### src/rtl/fifo_pkg.sv
// fifo_pkg: shared types and helpers for the fifo_wrap buffer.
//   fifo_status_t : registered status flags presented by the FIFO.
//   fifo_err_t    : sticky error flags.
//   fifo_flags()  : derives the status flags from a fill count and thresholds.
package fifo_pkg;

    typedef struct packed {
        logic empty;
        logic almost_empty;
        logic full;
        logic almost_full;
        logic valid;
    } fifo_status_t;

    typedef struct packed {
        logic overflow;
        logic underflow;
    } fifo_err_t;

    localparam fifo_status_t STATUS_RESET = '{
        empty:        1'b1,
        almost_empty: 1'b1,
        full:         1'b0,
        almost_full:  1'b0,
        valid:        1'b0
    };

    localparam fifo_err_t ERR_RESET = '{overflow: 1'b0, underflow: 1'b0};

    // A threshold at or above depth pins almost_full high; the explicit
    // compare also keeps depth - af from wrapping below zero.
    function automatic fifo_status_t fifo_flags(
        input int unsigned fill,
        input int unsigned ae,
        input int unsigned af,
        input int unsigned depth
    );
        fifo_status_t s;
        s.empty        = (fill == 0);
        s.almost_empty = (fill <= ae);
        s.full         = (fill == depth);
        s.almost_full  = (af >= depth) || (fill >= depth - af);
        s.valid        = (fill != 0);
        return s;
    endfunction

endpackage

### src/rtl/fifo_wrap_ptr.sv
// fifo_wrap_ptr: modulo-DEPTH pointer register for the fifo_wrap buffer.
//   clk      : clock
//   reset    : synchronous active-low reset (pointer -> 0)
//   inc      : advance the pointer by one, wrapping DEPTH-1 -> 0
//   load     : load load_val (takes priority over inc)
//   load_val : value to load
//   ptr      : current pointer value
//   ptr_inc  : wrapped successor of ptr (combinational)
module fifo_wrap_ptr
    import fifo_pkg::*;
#(
    parameter int DEPTH   = 24,
    parameter int PTRBITS = $clog2(DEPTH)
) (
    input  logic               clk,
    input  logic               reset,
    input  logic               inc,
    input  logic               load,
    input  logic [PTRBITS-1:0] load_val,
    output logic [PTRBITS-1:0] ptr,
    output logic [PTRBITS-1:0] ptr_inc
);

    localparam logic [PTRBITS-1:0] LAST = PTRBITS'(DEPTH - 1);

    // Explicit compare against DEPTH-1 so non-power-of-two depths never alias.
    always_comb begin
        ptr_inc = (ptr == LAST) ? '0 : ptr + PTRBITS'(1);
    end

    always_ff @(posedge clk) begin
        if (!reset) begin
            ptr <= '0;
        end else if (load) begin
            ptr <= load_val;
        end else if (inc) begin
            ptr <= ptr_inc;
        end
    end

endmodule

### src/rtl/fifo_wrap.sv
// fifo_wrap: synchronous FIFO for any DEPTH >= 2, with runtime almost-empty /
// almost-full thresholds, FWFT or registered-read output, non-destructive
// circular replay and sticky overflow/underflow flags.
//
// Optional feature macro: FIFO_WRAP_PEAK_EN adds a peak_fill high-water mark.
//
// Ports:
//   clk, reset      : clock, synchronous active-low reset
//   datain, write   : write data and request
//   read            : read/pop request
//   circular        : replay mode, reads move the cursor without freeing entries
//   clear_err       : clears overflow/underflow (and peak_fill when enabled)
//   ae_thresh       : almost_empty when fill <= ae_thresh
//   af_thresh       : almost_full when fill >= DEPTH - af_thresh
//   dataout         : read data
//   dataout_valid   : dataout is meaningful
//   fill_level      : number of stored entries
//   empty, almost_empty, full, almost_full : status flags
//   overflow, underflow : sticky error flags
//   peak_fill       : high-water mark of fill_level (FIFO_WRAP_PEAK_EN only)
module fifo_wrap
    import fifo_pkg::*;
#(
    parameter int WIDTH    = 32,
    parameter int DEPTH    = 24,
    parameter int FWFT     = 1,
    parameter int PTRBITS  = $clog2(DEPTH),
    parameter int FILLBITS = $clog2(DEPTH + 1)
) (
    input  logic                clk,
    input  logic                reset,
    input  logic [WIDTH-1:0]    datain,
    input  logic                write,
    input  logic                read,
    input  logic                circular,
    input  logic                clear_err,
    input  logic [FILLBITS-1:0] ae_thresh,
    input  logic [FILLBITS-1:0] af_thresh,
    output logic [WIDTH-1:0]    dataout,
    output logic                dataout_valid,
    output logic [FILLBITS-1:0] fill_level,
    output logic                empty,
    output logic                almost_empty,
    output logic                full,
    output logic                almost_full,
    output logic                overflow,
    output logic                underflow
`ifdef FIFO_WRAP_PEAK_EN
    ,
    output logic [FILLBITS-1:0] peak_fill
`endif
);

    localparam logic [FILLBITS-1:0] FULL_CNT = FILLBITS'(DEPTH);

    logic [WIDTH-1:0]    mem [DEPTH];

    logic [FILLBITS-1:0] fill_q;
    logic [FILLBITS-1:0] fill_nxt;
    fifo_status_t        status_q;
    fifo_status_t        status_nxt;
    fifo_err_t           err_q;

    logic [PTRBITS-1:0]  head, head_inc, head_nxt;
    logic [PTRBITS-1:0]  tail, tail_inc;
    logic [PTRBITS-1:0]  cursor, cursor_inc;
    logic [PTRBITS-1:0]  rd_addr;

    logic                rd_acc, wr_acc;
    logic                pop;
    logic                cur_inc, cur_load;
    logic [PTRBITS-1:0]  cur_load_val;
    logic                ovf_evt, unf_evt;

    logic [WIDTH-1:0]    dout_q;
    logic                rd_valid_q;

    // ------------------------------------------------------------------
    // Acceptance
    // ------------------------------------------------------------------
    always_comb begin
        rd_acc  = read && (fill_q != '0);
        pop     = rd_acc && !circular;
        // In replay mode a read never frees space, so only a true pop lets
        // a write into a full FIFO.
        wr_acc  = write && ((fill_q != FULL_CNT) || pop);
        ovf_evt = write && !wr_acc;
        unf_evt = read && (fill_q == '0);
    end

    // ------------------------------------------------------------------
    // Pointers
    // ------------------------------------------------------------------
    always_comb begin
        head_nxt = pop ? head_inc : head;
    end

    // Outside replay the cursor is reloaded with next-head every edge, which
    // keeps cursor == head and also covers the circular 1->0 realignment.
    // In replay the cursor steps, wrapping back to head when it would reach tail.
    always_comb begin
        cur_inc      = 1'b0;
        cur_load     = 1'b0;
        cur_load_val = head_nxt;
        if (!circular) begin
            cur_load = 1'b1;
        end else if (rd_acc) begin
            if (cursor_inc == tail) begin
                cur_load     = 1'b1;
                cur_load_val = head;
            end else begin
                cur_inc = 1'b1;
            end
        end
    end

    fifo_wrap_ptr #(.DEPTH(DEPTH), .PTRBITS(PTRBITS)) u_head (
        .clk      (clk),
        .reset    (reset),
        .inc      (pop),
        .load     (1'b0),
        .load_val ('0),
        .ptr      (head),
        .ptr_inc  (head_inc)
    );

    fifo_wrap_ptr #(.DEPTH(DEPTH), .PTRBITS(PTRBITS)) u_tail (
        .clk      (clk),
        .reset    (reset),
        .inc      (wr_acc),
        .load     (1'b0),
        .load_val ('0),
        .ptr      (tail),
        .ptr_inc  (tail_inc)
    );

    fifo_wrap_ptr #(.DEPTH(DEPTH), .PTRBITS(PTRBITS)) u_cursor (
        .clk      (clk),
        .reset    (reset),
        .inc      (cur_inc),
        .load     (cur_load),
        .load_val (cur_load_val),
        .ptr      (cursor),
        .ptr_inc  (cursor_inc)
    );

    // Read from head whenever not replaying: identical to cursor in steady
    // state, and correct on the edge leaving replay where the pop uses head
    // while the cursor is only being realigned.
    always_comb begin
        rd_addr = circular ? cursor : head;
    end

    // ------------------------------------------------------------------
    // Storage
    // ------------------------------------------------------------------
    always_ff @(posedge clk) begin
        if (reset && wr_acc) begin
            mem[tail] <= datain;
        end
    end

    // ------------------------------------------------------------------
    // Fill count and flags
    // ------------------------------------------------------------------
    always_comb begin
        fill_nxt = fill_q;
        if (circular) begin
            if (wr_acc) begin
                fill_nxt = fill_q + FILLBITS'(1);
            end
        end else if (wr_acc && !rd_acc) begin
            fill_nxt = fill_q + FILLBITS'(1);
        end else if (rd_acc && !wr_acc) begin
            fill_nxt = fill_q - FILLBITS'(1);
        end
        status_nxt = fifo_flags(32'(fill_nxt), 32'(ae_thresh), 32'(af_thresh), DEPTH);
    end

    always_ff @(posedge clk) begin
        if (!reset) begin
            fill_q   <= '0;
            status_q <= STATUS_RESET;
            err_q    <= ERR_RESET;
        end else begin
            fill_q   <= fill_nxt;
            status_q <= status_nxt;
            // A new error in the same cycle as clear_err wins.
            err_q.overflow  <= ovf_evt || (err_q.overflow  && !clear_err);
            err_q.underflow <= unf_evt || (err_q.underflow && !clear_err);
        end
    end

    // ------------------------------------------------------------------
    // Registered-read output path
    // ------------------------------------------------------------------
    always_ff @(posedge clk) begin
        if (!reset) begin
            dout_q     <= '0;
            rd_valid_q <= 1'b0;
        end else begin
            rd_valid_q <= rd_acc;
            if (rd_acc) begin
                dout_q <= mem[rd_addr];
            end
        end
    end

`ifdef FIFO_WRAP_PEAK_EN
    logic [FILLBITS-1:0] peak_q;

    always_ff @(posedge clk) begin
        if (!reset || clear_err) begin
            peak_q <= '0;
        end else if (fill_nxt > peak_q) begin
            peak_q <= fill_nxt;
        end
    end

    assign peak_fill = peak_q;
`endif

    // ------------------------------------------------------------------
    // Outputs
    // ------------------------------------------------------------------
    always_comb begin
        if (FWFT != 0) begin
            dataout       = status_q.valid ? mem[rd_addr] : '0;
            dataout_valid = status_q.valid;
        end else begin
            dataout       = dout_q;
            dataout_valid = rd_valid_q;
        end
        fill_level   = fill_q;
        empty        = status_q.empty;
        almost_empty = status_q.almost_empty;
        full         = status_q.full;
        almost_full  = status_q.almost_full;
        overflow     = err_q.overflow;
        underflow    = err_q.underflow;
    end

endmodule

### config.mk
export PLATFORM = asap7
export DESIGN_NAME = fifo_wrap
export DESIGN_NICKNAME = d
export VERILOG_FILES = /design/src/rtl/fifo_pkg.sv /design/src/rtl/fifo_wrap_ptr.sv /design/src/rtl/fifo_wrap.sv
export SDC_FILE = /design/constraint.sdc
export NUM_CORES = 1
export LEC_CHECK = 0
export BUFFER_PORTS_ARGS = -buffer_cell BUFx2_ASAP7_75t_R
export CAP_MARGIN = 20
export CORE_MARGIN = 1
export CORE_UTILIZATION = 30
export CORNER = WC
export DETAILED_ROUTE_END_ITERATION = 8
export GPL_TIMING_DRIVEN = 0
export PLACE_DENSITY = 0.58
export SLEW_MARGIN = 20
export SYNTH_ARGS = -nofsm -noshare
export SYNTH_HDL_FRONTEND = slang
export SYNTH_SLANG_ARGS = --single-unit
### constraint.sdc
# times in ps, capacitances in fF
create_clock -name clk -period 1515 [get_ports clk]
set_input_delay 75.75 -clock clk [delete_from_list [all_inputs] [get_ports clk]]
set_output_delay 75.75 -clock clk [all_outputs]
set_load 0.5 [all_outputs]
==> results.txt, run 1 <==
* FF/Latch Area: 232 um^2
* Number of iterations in the first detailed-routing pass: 4
- GRT busiest layer: M2
- Crit path DAT: 821 ps
- FF+latch count, synth: 795
* Number of nets at the end of the flow: 4,569
* Fraction of the yosys area taken by sequential cells: 42.6%
- Hold/Removal Path Class: input port to flop
- In this design, the critical path's most frequently occurring cell is BUFx2_ASAP7_75t_R.
- Cell type with the largest total area after synthesis: DFFHQNx1_ASAP7_75t_R
- After synthesis, the share of flip-flops with an asynchronous set or reset is 0%.
- Die outline area: 0.00199 mm^2
- CTS clk-pin slew, worst paths: 24 ps
- In this run the tool buffered the top-level ports with 88 buffer cells.
* Maximum ir drop on the vdd rail: 1.01 mV
- Vias in the first global route: 33,753
- After Yosys synthesis, full adders, half adders and majority gates account for 0.0241% of the synthesized area.
- The netlist uses 38 different library cells.
- For this block, the via count after detailed routing is 39,981.
- The first global-routing pass estimated 22,400 um of wire.
- Compound-cell area share of the yosys netlist: 24.5%
- For the pin with the worst max-slew slack, the measured transition is 165 ps.
- The synthesized design devotes to its leading area cell type 42.6% of total area.
- On the final layout, the worst clock skew is 13.3 ps.
* Total core area: 0.00180 mm^2
- The layout has 8,291 filler cells.
* RSZ-0062 raised after global routing: no
- Top post-synthesis cells by area: DFFHQNx1_ASAP7_75t_R 43%, AO21x1_ASAP7_75t_R 15%, NOR2x1_ASAP7_75t_R 12%
- Starting density of the core: 30.2%
* Run status: completed
- Category of the most critical setup path: flop to output pin
- Synthesized area: 545 um^2
* Antenna Diode Count: 0
- Delay of the slowest critical-path stage: 104 ps
* Most used DFF post-synth: DFFHQNx1_ASAP7_75t_R
- When the netlist entered floorplanning its net count stood at 4,402.
- Derived from the worst setup path, the maximum achievable clock frequency is 1110 MHz.
- Share of layout cells above drive strength 1: 27.9%
- After synthesis, the largest family of logic cells by area is simple AND/OR/NAND/NOR gates.
* Die height: 44.6 um
* Count of pins on the block boundary: 92
- Xor and xnor area share after synthesis: 0.268%
* Worst EP required: 1439 ps
- Largest fanout of any net on the critical path: 10
* Total Routed Length: 16,200 um
* Max-Cap Viols: 0
- DRC violations left: 0
* Remaining global-route overflow: 0
- The clock tree synthesis step divided the H-tree into 2 levels.
- Clock tree from TritonCTS: built
* # resized after CTS: 0
- Dividing the detail-routed via count by the number of cells gives 8.07.
- For this run, the total global-route usage over all layers was measured as 9.33%.
- Dividing the final minimum period by the clock period gives 59.2%.
* Routing usage on M2: 22.6%
- Detailed-route wire length per cell: 3.26 um
* Clk root buf: BUFx16f_ASAP7_75t_R
* Critical Path Source Type: flop
- CTS Buf Count: 47
- Row count: 157
- Headroom to the max-slew limit: 48.4%
- Max Buffers Root-to-Sink: 3
* Setup TNS: 0 ps
- Entering global routing, the biggest net connects 24 pins.
- Pwr per Cell Area: 2220 mW/mm^2
- The floorplan step set the die width to 44.6 um.
- The number of endpoints with negative hold slack in the final report came to 0.
- Detailed placement ended at an HPWL of 11,800 um.
* Setup bufs post-CTS: 0
- Slowest stage cell on the critical path: BUFx2_ASAP7_75t_R
- DRC violation total after the first TritonRoute iteration: 979
* Cells traversed along the worst timing path: BUFx2 -> NAND2x1 -> OA21x2 -> BUFx3 -> BUFx2 -> BUFx2 -> OAI21x1 -> AO21x1 -> OA211x2 -> OR3x1 -> AND3x1 -> BUFx2
* Post-Syn Instances: 4,354
- Total of warnings raised by yosys: 1
- The synthesized netlist devotes 24.8% of its cell area to simple gates.
- CTS saw 795 sinks.
- From synthesis to final layout, the design area changed by 8.79%.
- Before CTS, the worst setup slack after placement is 755 ps.
- Global routing used 1.86% of the available M4 tracks.
- Min Clock Period, post-route: 897 ps
- Fin worst setup slack: 618 ps
- Mapped Avg Cell Area: 0.125 um^2
- Summing all multi-input logic gate instances after layout gives 270 um^2.
- Later-pin clock latency in the skew report: 128 ps
* M3 Track Usage GR: 19.4%
* Sort of element at the end of the critical path: output pin
* Final Max Slew Viols: 0
* Count of endpoints failing setup in the final report: 0
- The congestion estimate from routability-driven global placement came to 0.619.
- In this run the static leakage power is 7610 nW.
* Number of antenna-violating nets in the routed design: 0
-- critical path, delay by kind of cell (launching register included) --
kind	cells	cell delay, ps
and+or+nand+nor	3	136
buffers and inverters	5	310
DFF	1	73
AOI/OAI and AO/OA	4	160
-- flip-flops by register name (all words and copies together) (netlist names), 5 cells and up --
name / count
fill_level: 5
mem: 768
u_cursor.ptr: 5
u_head.ptr: 5
u_tail.ptr: 5
-- routing by layer --
layer | part of all wire, % | routed length, um | up-vias
M7 | 0 | 0 | -
M6 | 0 | 0 | 2
M5 | 2.0 | 317 | 2
M4 | 8.8 | 1430 | 206
M3 | 49 | 7880 | 2310
M2 | 40 | 6550 | 22683
M1 | - | - | 14778
-- cell type report --
class	instances	area share [%]
Buffer	409	5.43
Clock buffer	71	4.40
Clock inverter	17	0.298
Inverter	233	1.73
Multi-Input combinational cell	2917	45.6
Sequential cell	795	39.1
Tap cell	393	1.93
Timing Repair Buffer	118	1.45
-- final timing paths --
path / to / start / cells past startpoint / slack, ps
worst min register to register: mem[4][14] / mem[4][14] / 2 / 104
worst max register to register: mem[1][24] / fill_level[2] / 9 / 863
worst max-delay path: dataout[2] / u_cursor.ptr[1] / 12 / 618
worst min-delay path: mem[2][20] / datain[20] / 2 / 9
-- stage by stage --
step	total power, mW	cell area [um^2]	hold slack [ps]	cells	util, %
2_1_floorplan	0.776	545	88.5	4354	-
4_1_cts	1.32	593	0.119	4953	32.9
3_5_place_dp	0.832	563	102	4835	31.2
6_report	1.32	593	9.31	4953	32.9
3_3_place_gp	0.832	563	101	4835	31.2
5_1_grt	1.34	593	3.09	4953	32.9
-- kinds of logic after synthesis --
| kind of cell | Yosys count |
|---|---|
| XOR/XNOR | 9 |
| AO/OA/AOI/OAI | 1372 |
| adder cells (fa/ha/maj) | 1 |
| flip-flops | 795 |
| AND/OR/NAND/NOR | 1535 |
| buffers and inverters | 642 |
-- synth_stat cells (2+ instances only) --
cell	number
AOI21x1_ASAP7_75t_R	5
OR3x1_ASAP7_75t_R	177
AND4x1_ASAP7_75t_R	11
AND3x1_ASAP7_75t_R	51
OR2x2_ASAP7_75t_R	70
OAI21x1_ASAP7_75t_R	103
AO22x1_ASAP7_75t_R	3
AO21x1_ASAP7_75t_R	908
AND2x2_ASAP7_75t_R	226
XNOR2x2_ASAP7_75t_R	4
NOR2x1_ASAP7_75t_R	776
XOR2x2_ASAP7_75t_R	4
BUFx3_ASAP7_75t_R	82
BUFx6f_ASAP7_75t_R	15
OA21x2_ASAP7_75t_R	17
OR5x1_ASAP7_75t_R	2
DFFHQNx1_ASAP7_75t_R	795
INVx1_ASAP7_75t_R	231
NAND2x1_ASAP7_75t_R	210
AO32x1_ASAP7_75t_R	3
NOR2x2_ASAP7_75t_R	2
NOR3x1_ASAP7_75t_R	2
OA211x2_ASAP7_75t_R	328
OR4x1_ASAP7_75t_R	5
BUFx2_ASAP7_75t_R	311
-- placed cells by master (no fill, tap or decap), types with 2 or more instances in the layout --
cell type             instances
OA21x2_ASAP7_75t_R           17
INVx3_ASAP7_75t_R            11
DFFHQNx1_ASAP7_75t_R        795
NAND2x1_ASAP7_75t_R         210
BUFx10_ASAP7_75t_R            7
AO32x1_ASAP7_75t_R            3
INVx5_ASAP7_75t_R             5
OR3x1_ASAP7_75t_R           177
OAI21x1_ASAP7_75t_R         103
AO21x1_ASAP7_75t_R          908
NOR3x1_ASAP7_75t_R            2
BUFx4f_ASAP7_75t_R            3
OR5x1_ASAP7_75t_R             2
OR2x2_ASAP7_75t_R            70
NOR2x2_ASAP7_75t_R            2
OA211x2_ASAP7_75t_R         328
OR4x1_ASAP7_75t_R             5
NOR2x1_ASAP7_75t_R          776
BUFx2_ASAP7_75t_R           434
AND4x1_ASAP7_75t_R           11
AO22x1_ASAP7_75t_R            3
XOR2x2_ASAP7_75t_R            4
INVx1_ASAP7_75t_R           231
BUFx3_ASAP7_75t_R            82
BUFx24_ASAP7_75t_R           51
BUFx16f_ASAP7_75t_R           5
AND2x2_ASAP7_75t_R          226
AOI21x1_ASAP7_75t_R           5
BUFx6f_ASAP7_75t_R           15
XNOR2x2_ASAP7_75t_R           4
AND3x1_ASAP7_75t_R           51
-- what timing repair did --
action                     4_1_cts  5_1_grt
hold buffers                    30        0
setup endpoints to repair        0        0
hold endpoints to repair       113        0
-- report_power, final --
group / switching, mW / internal [mW] / total, mW
Clock: 0.186 / 0.308 / 0.494
Combinational: 0.117 / 0.121 / 0.242
Sequential: 0.0277 / 0.548 / 0.579
Total: 0.330 / 0.978 / 1.32
No activity file was read; power rests on OpenSTA's default activity.
==> run 2: changes to the inputs <==
--- a/config.mk
+++ b/config.mk
@@ -5,6 +5,7 @@
 export SDC_FILE = /design/constraint.sdc
 export NUM_CORES = 1
 export LEC_CHECK = 0
+export ABC_AREA = 1
 export BUFFER_PORTS_ARGS = -buffer_cell BUFx2_ASAP7_75t_R
 export CAP_MARGIN = 20
 export CORE_MARGIN = 1
@@ -12,7 +13,7 @@
 export CORNER = WC
 export DETAILED_ROUTE_END_ITERATION = 8
 export GPL_TIMING_DRIVEN = 0
-export PLACE_DENSITY = 0.58
+export PLACE_DENSITY = 0.59
 export SLEW_MARGIN = 20
 export SYNTH_ARGS = -nofsm -noshare
 export SYNTH_HDL_FRONTEND = slang
==> constraint.sdc (replaced) <==
# times in ps, capacitances in fF
create_clock -name clk -period 750 [get_ports clk]
set_input_delay 37.5 -clock clk [delete_from_list [all_inputs] [get_ports clk]]
set_output_delay 37.5 -clock clk [all_outputs]
set_load 0.5 [all_outputs]
==> run 2 against run 1 <==
  * Critical path depth decreased by 1
  * Via count increased by 9.8%
  * Die area increased by 0.73%
  * Clock power increased by 88%
  * Synthesized cell count decreased by 0.51%
  * Total power increased by 110%
  * Final area increased by 1.8%
  * Routed wire length increased by 28%
  * Cell count increased by 0.73%
==> results.txt, run 2 <==
- Sort of element at the end of the critical path: output pin
- Setup violations remaining at the end of the flow were counted as 0.
* Commonest cells after routing, fill and taps aside: 1,201 x AO21x1_ASAP7_75t_R, 795 x DFFHQNx1_ASAP7_75t_R, 756 x NOR2x1_ASAP7_75t_R, 390 x BUFx2_ASAP7_75t_R, 375 x OA21x2_ASAP7_75t_R
* Post-detail-place hpwl: 14,800 um
* Top post-synthesis cells by area: DFFHQNx1_ASAP7_75t_R 42%, AO21x1_ASAP7_75t_R 19%, NOR2x1_ASAP7_75t_R 12%
- Fraction of the yosys area taken by sequential cells: 42.2%
- Total GRT Usage: 11.8%
* Xor and xnor area share after synthesis: 0.555%
- Floorplan die width: 44.8 um
- Headroom to the max-slew limit: 50.4%
- Hold/Removal Path Class: input port to flop
- Most frequent cells after synthesis: 1,205 x AO21x1_ASAP7_75t_R, 795 x DFFHQNx1_ASAP7_75t_R, 756 x NOR2x1_ASAP7_75t_R, 375 x OA21x2_ASAP7_75t_R, 310 x BUFx2_ASAP7_75t_R
* Maximum ir drop on the vdd rail: 2.30 mV
- RSZ-0062 raised after global routing: yes
- The longest clock path from root to sink contains 3 buffers.
- Across all hold checks on the routed design, the worst slack comes to 5.90 ps.
- Routability-driven placement finished with a final weighted congestion of 0.666.
- Clock tree from TritonCTS: built
- Clk root buf: BUFx16f_ASAP7_75t_R
- The die covers 0.00200 mm^2.
* Most flop-heavy register: mem
- Leakage power summed over all cells: 7810 nW
* Total of warnings raised by yosys: 1
* Fraction of the core area covered by cells at the end of the flow: 33.1%
- The register with the most flip-flops in the layout has 768 of them.
- Measured along the y axis, the die boundary spans 44.8 um.
* Largest net degree at the start of global routing: 24
* Vias in the first global route: 35,207
- Growth of design area from synthesis to finish: 9.92%
* Total number of vias: 43,884
- Cells with a size suffix above 1 make up 25.8% of the layout.
- Proportion of netlist area held by the largest area contributor: 42.2%
- STA classifies the critical path startpoint as a flop.
- Slowest stage cell on the critical path: DFFHQNx1_ASAP7_75t_R
- Skew final: 12.8 ps
- Maximum operating frequency: 1340 MHz
* Category of the most critical setup path: flop to output pin
- M3 wire len: 9370 um
- Mapped Avg Cell Area: 0.127 um^2
* Number of antenna-violating nets in the routed design: 0
- The signal on the critical path passes through AND2x2 -> AO21x2 -> BUFx6f -> BUFx4f -> BUFx6f -> AO32x1 -> AOI21x1 -> OAI21x1 -> AOI21x1 -> OA21x2 -> BUFx2.
- CTS clk-pin slew, worst paths: 28 ps
- Max-Cap Viols: 0
- Remaining global-route overflow: 0
* Cell type with the largest total area after synthesis: DFFHQNx1_ASAP7_75t_R
* PortBufs: 90
* Async set-or-reset flop fraction in the synthesized netlist: 0%
- Number of iterations in the first detailed-routing pass: 4
- The count of pins over their slew limit is 0.
- Min Clock Period, post-route: 749 ps
- For the pin with the worst max-slew slack, the measured transition is 159 ps.
- Antenna Diode Count: 0
- Largest fanout of any net on the critical path: 10
- Most used DFF post-synth: DFFHQNx1_ASAP7_75t_R
* H-tree depth: 2
* Simple-Gate Fraction of Synth Area: 19.2%
- At the later pin of the worst-skew pair, clock insertion delay measures 124 ps.
- In the final design database the tool counted 4,606 nets.
- Total core area: 0.00182 mm^2
- M2 WL: 7510 um
- STA puts the critical path data arrival time at 711 ps.
* Total Routed Length: 20,700 um
- After the first detailed-routing iteration, the DRC count stood at 1,032.
- Via/cell ratio: 8.80
* Detail Route M4 WL: 3130 um
- Global-route wire length before repair: 27,000 um
- After layout, the worst path uses 99.8% of the clock period.
- The library cell used most frequently in the layout, excluding fill and tap cells, is AO21x1_ASAP7_75t_R.
- Post-Syn Instances: 4,332
- Summing the areas of all fa, ha and maj instances in the mapped netlist gives 0.0239% of the synthesized area.
* Final count of hold timing violations: 0
- Run status: completed
- After synthesis the cells add up to 549 um^2.
- Worst EP required: 713 ps
* Starting density of the core: 30.1%
* Synthesized net count: 4,380
- Dominant cell by count in the synthesized netlist: AO21x1_ASAP7_75t_R
- FF+latch count, synth: 795
* Synth cell types: 34
* Delay of the slowest critical-path stage: 81 ps
* Pwr per Cell Area: 4510 mW/mm^2
- Row count: 158
- CTS saw 795 sinks.
- Dividing the detail-routed wire length by the instance count gives 4.14 um.
* CTS Buf Count: 46
- 92 I/O pins were placed.
- Compound-cell area share of the yosys netlist: 30.5%
* Main combinational cell family by area after synthesis: compound AO/OA/AOI/OAI gates
- DRC violations left: 0
[run 2: logic make-up (layout without fill, tap and decap cells)]
group	Yosys count	after routing
buf+inv	554	815
simple gates	1182	1182
fa+ha+maj	1	1
flops	795	795
compound gates	1781	1781
xor+xnor	19	19
[run 2: path summary, 6_finish.rpt]
kind | start | endpoint | slack, ps | cells after the start
worst max-delay path | u_cursor.ptr[0] | dataout[6] | 1 | 11
worst min-delay path | datain[21] | mem[2][21] | 6 | 3
worst max register to register | fill_level[0] | mem[19][17] | 58 | 12
worst min register to register | mem[3][14] | mem[3][14] | 98 | 2
[run 2: report_power, final]
group	switching [mW]	total [mW]	internal (mW)
clock network	0.373	0.930	0.556
logic	0.320	0.618	0.293
registers	0.0568	1.17	1.11
total	0.750	2.72	1.96
[run 2: cell type report]
cell class,count,area (um^2)
fill,8360,1220
timing repair buffer,178,13.1
tap,396,11.5
multi-input combinational,2983,276
buffer,409,38.8
clock inverter,10,1.24
clock buffer,73,23.8
sequential,795,232
inverter,145,6.53
[run 2: stage by stage]
step	cell area (um^2)	setup WS, ps	instances	power, mW	setup TNS (ps)
2_1_floorplan	549	169	4332	1.63	0
3_3_place_gp	567	-5.90	4818	1.78	-5.90
3_5_place_dp	567	-9.23	4818	1.78	-9.23
4_1_cts	600	-5.38	4987	2.69	-15.1
5_1_grt	603	-6.94	4989	2.76	-68.2
6_report	603	1.37	4989	2.72	0
[run 2: timing repair]
| action | CTS | global route |
|---|---|---|
| resized for setup | 106 | 106 |
| pin swaps | 1 | 6 |
| setup buffers | 5 | 1 |
| hold buffers | 81 | 0 |
| endpoints found under the hold margin | 100 | 0 |
| endpoints found under the setup margin | 32 | 31 |
| gates cloned | 0 | 1 |
[run 2: layer usage]
metal  vias up  track usage (%)  part of all wire, %
M2       24562             27.2                   36
M5          22             2.25                  2.8
M7           -           0.0303                0.029
M6           3            0.305                 0.32
M4         393             5.37                   15
M3        3941             22.8                   45
M1       14963                -                    -
[run 2: worst max-delay path: cells and delay by family, from the launching register on]
family | cells | cell delay [ps]
flops | 1 | 81
compound gates | 6 | 257
buf+inv | 4 | 186
simple gates | 1 | 39
==> run 3: changes to the inputs <==
--- a/config.mk
+++ b/config.mk
@@ -5,14 +5,13 @@
 export SDC_FILE = /design/constraint.sdc
 export NUM_CORES = 1
 export LEC_CHECK = 0
-export ABC_AREA = 1
+export ABC_AREA = 0
 export BUFFER_PORTS_ARGS = -buffer_cell BUFx2_ASAP7_75t_R
 export CAP_MARGIN = 20
 export CORE_MARGIN = 1
 export CORE_UTILIZATION = 30
 export CORNER = WC
 export DETAILED_ROUTE_END_ITERATION = 8
-export GPL_TIMING_DRIVEN = 0
 export PLACE_DENSITY = 0.59
 export SLEW_MARGIN = 20
 export SYNTH_ARGS = -nofsm -noshare
==> run 3 against run 2 <==
  * Register-to-register slack gained 15 ps
  * Combinational power shrank 28%
  * Total power down 6.6%
  * Critical endpoint is now dataout[17]
==> results.txt, run 3 (synthesis results as in run 1) <==
- CTS Buf Count: 47
* Pwr per Cell Area: 4390 mW/mm^2
- Slew at the pin with the worst max-slew slack: 262 ps
* Largest net degree at the start of global routing: 73
* Global-route wire length before repair: 18,400 um
- Commonest non-fill, non-tap cell in the layout: AO21x1_ASAP7_75t_R
* Count of endpoints failing setup in the final report: 0
* Hold/Removal Path Class: input port to flop
- The die covers 0.00199 mm^2.
* Clk root buf: BUFx16f_ASAP7_75t_R
- Antenna Diode Count: 0
- The initial utilization of the core area, before any placement, comes to 30.2%.
- For the final database, setup skew stands at 12.9 ps.
* DRC violations left: 0
- Remaining global-route overflow: 0
* Number of iterations in the first detailed-routing pass: 4
- Setup WS pre-CTS: 83.2 ps
- Largest fanout of any net on the critical path: 72
* Row count: 157
- At the later pin of the worst-skew pair, clock insertion delay measures 124 ps.
- Worst EP required: 713 ps
* Fin worst setup slack: 10.5 ps
- Total GRT Usage: 7.25%
- Crit path DAT: 702 ps
- In this run the static leakage power is 7380 nW.
- The congestion estimate from routability-driven global placement came to 0.542.
- Dividing the detail-routed wire length by the instance count gives 2.64 um.
- After layout, the minimum clock period comes to 739 ps.
* Final Max Slew Viols: 0
- In this run the tool buffered the top-level ports with 91 buffer cells.
- The worst-case IR drop observed on VDD is 3.51 mV.
- Total Routed Length: 12,400 um
* Max Buffers Root-to-Sink: 3
- The critical path in this run is classified as flop to output pin.
- Number of antenna-violating nets in the routed design: 0
- The via count of the first global-routing pass came to 31,652.
- Critical Path Source Type: flop
* Most flop-heavy register: mem
- The worst setup path is captured at an output pin.
- Measured along the x axis, the die boundary spans 44.6 um.
- Measured along the y axis, the die boundary spans 44.6 um.
* Max FFs per register: 768
- Total number of vias: 36,349
* Share of layout cells above drive strength 1: 24.0%
* H-tree depth: 2
- In the final routing, the length of wire on M2 measures 5510 um.
- For this design the top-level I/O count stands at 92.
* M3 wire len: 5870 um
- Detail Route M4 WL: 884 um
* Clock tree from TritonCTS: built
- After the first detailed-routing iteration, the DRC count stood at 899.
- Growth of design area from synthesis to finish: 6.24%
* Final count of hold timing violations: 0
- Detailed placement finished with a half-perimeter wire length of 7550 um.
- Total core area: 0.00180 mm^2
* Headroom to the max-slew limit: 18.1%
- Setup repair after global routing could not meet its margin everywhere.
* Maximum operating frequency: 1350 MHz
- Of the available clock period, the critical path in the final layout requires 98.6%.
- Number of nets at the end of the flow: 4,329
- Clock tree sinks: 795
- Power comes to 2.54 mW.
* Max-Cap Viols: 0
* Via/cell ratio: 7.72
- The flow ran to the end, and the final reports show no timing, DRC or antenna violations.
- Commonest cells after routing, fill and taps aside: 905 x AO21x1_ASAP7_75t_R, 795 x DFFHQNx1_ASAP7_75t_R, 776 x NOR2x1_ASAP7_75t_R, 328 x OA211x2_ASAP7_75t_R, 229 x INVx1_ASAP7_75t_R
- CTS clk-pin slew, worst paths: 22 ps
[run 3: cell types whose count changed in the layout (fill, tap and decap cells not counted), sizes merged, moves of 62 or more]
cell / previous run / this run
AND2: 25 / 226
AO21: 1245 / 908
BUF: 660 / 362
INV: 154 / 241
NAND2: 272 / 210
OA21: 375 / 17
OA211: 7 / 328
OAI21: 21 / 103
OR2: 7 / 70
OR3: 63 / 177
[run 3: worst paths after layout]
path,startpoint,to,slack (ps),cells after the start
max,u_head.ptr[0],dataout[17],11,9
min,datain[6],mem[23][6],22,3
min reg2reg,mem[4][14],mem[4][14],102,2
max reg2reg,fill_level[4],mem[1][31],73,9
[run 3: metrics by stage]
step	cells	utilization, %	cell area, um^2	setup TNS (ps)	hold WS, ps
floorplan	4354	-	545	0	50.2
global placement	4562	30.2	545	0	102
detailed placement	4562	30.2	545	0	101
CTS	4700	31.9	576	-5.96	6.71
global route	4711	32.1	579	-85.8	16.7
finish	4711	32.1	579	0	22.0
[run 3: report_power, final]
group	internal, mW	total (mW)	switching, mW
registers	1.11	1.16	0.0531
clock network	0.568	0.931	0.362
logic	0.242	0.446	0.200
total	1.92	2.54	0.615
[run 3: metal layers]
layer  vias up  part of all wire [%]  global-route usage, %
M2       20412                    44                   18.6
M6           0                0.0080                      0
M4         144                   7.1                   1.27
M5           2                   1.5                  0.875
M7           -                     0                      0
M1       14298                     -                      -
M3        1493                    47                   14.5
[run 3: cell type report]
cell class	instances	area [um^2]
clock inverters	11	1.75
repair buffers	287	28.5
flip-flops and latches	795	232
inverters	233	10.3
multi-input cells	2917	271
well taps	393	11.5
fillers	7964	1230
clock buffers	75	24.3
[run 3: repair_timing]
item	CTS	global route
gates cloned	0	2
hold buffers	47	0
endpoints found under the hold margin	754	0
setup buffers	5	7
setup endpoints to repair	32	32
pin swaps	1	5
gates resized for setup	29	33
[run 3: worst max-delay path, stage by stage, from the launching register on]
cell,delay [ps]
DFFHQNx1_ASAP7_75t_R,79
AND2x2_ASAP7_75t_R,41
AO21x2_ASAP7_75t_R,61
BUFx12f_ASAP7_75t_R,48
OA211x2_ASAP7_75t_R,96
OR3x1_ASAP7_75t_R,44
OA211x2_ASAP7_75t_R,54
OR3x1_ASAP7_75t_R,48
AND3x1_ASAP7_75t_R,34
BUFx2_ASAP7_75t_R,33
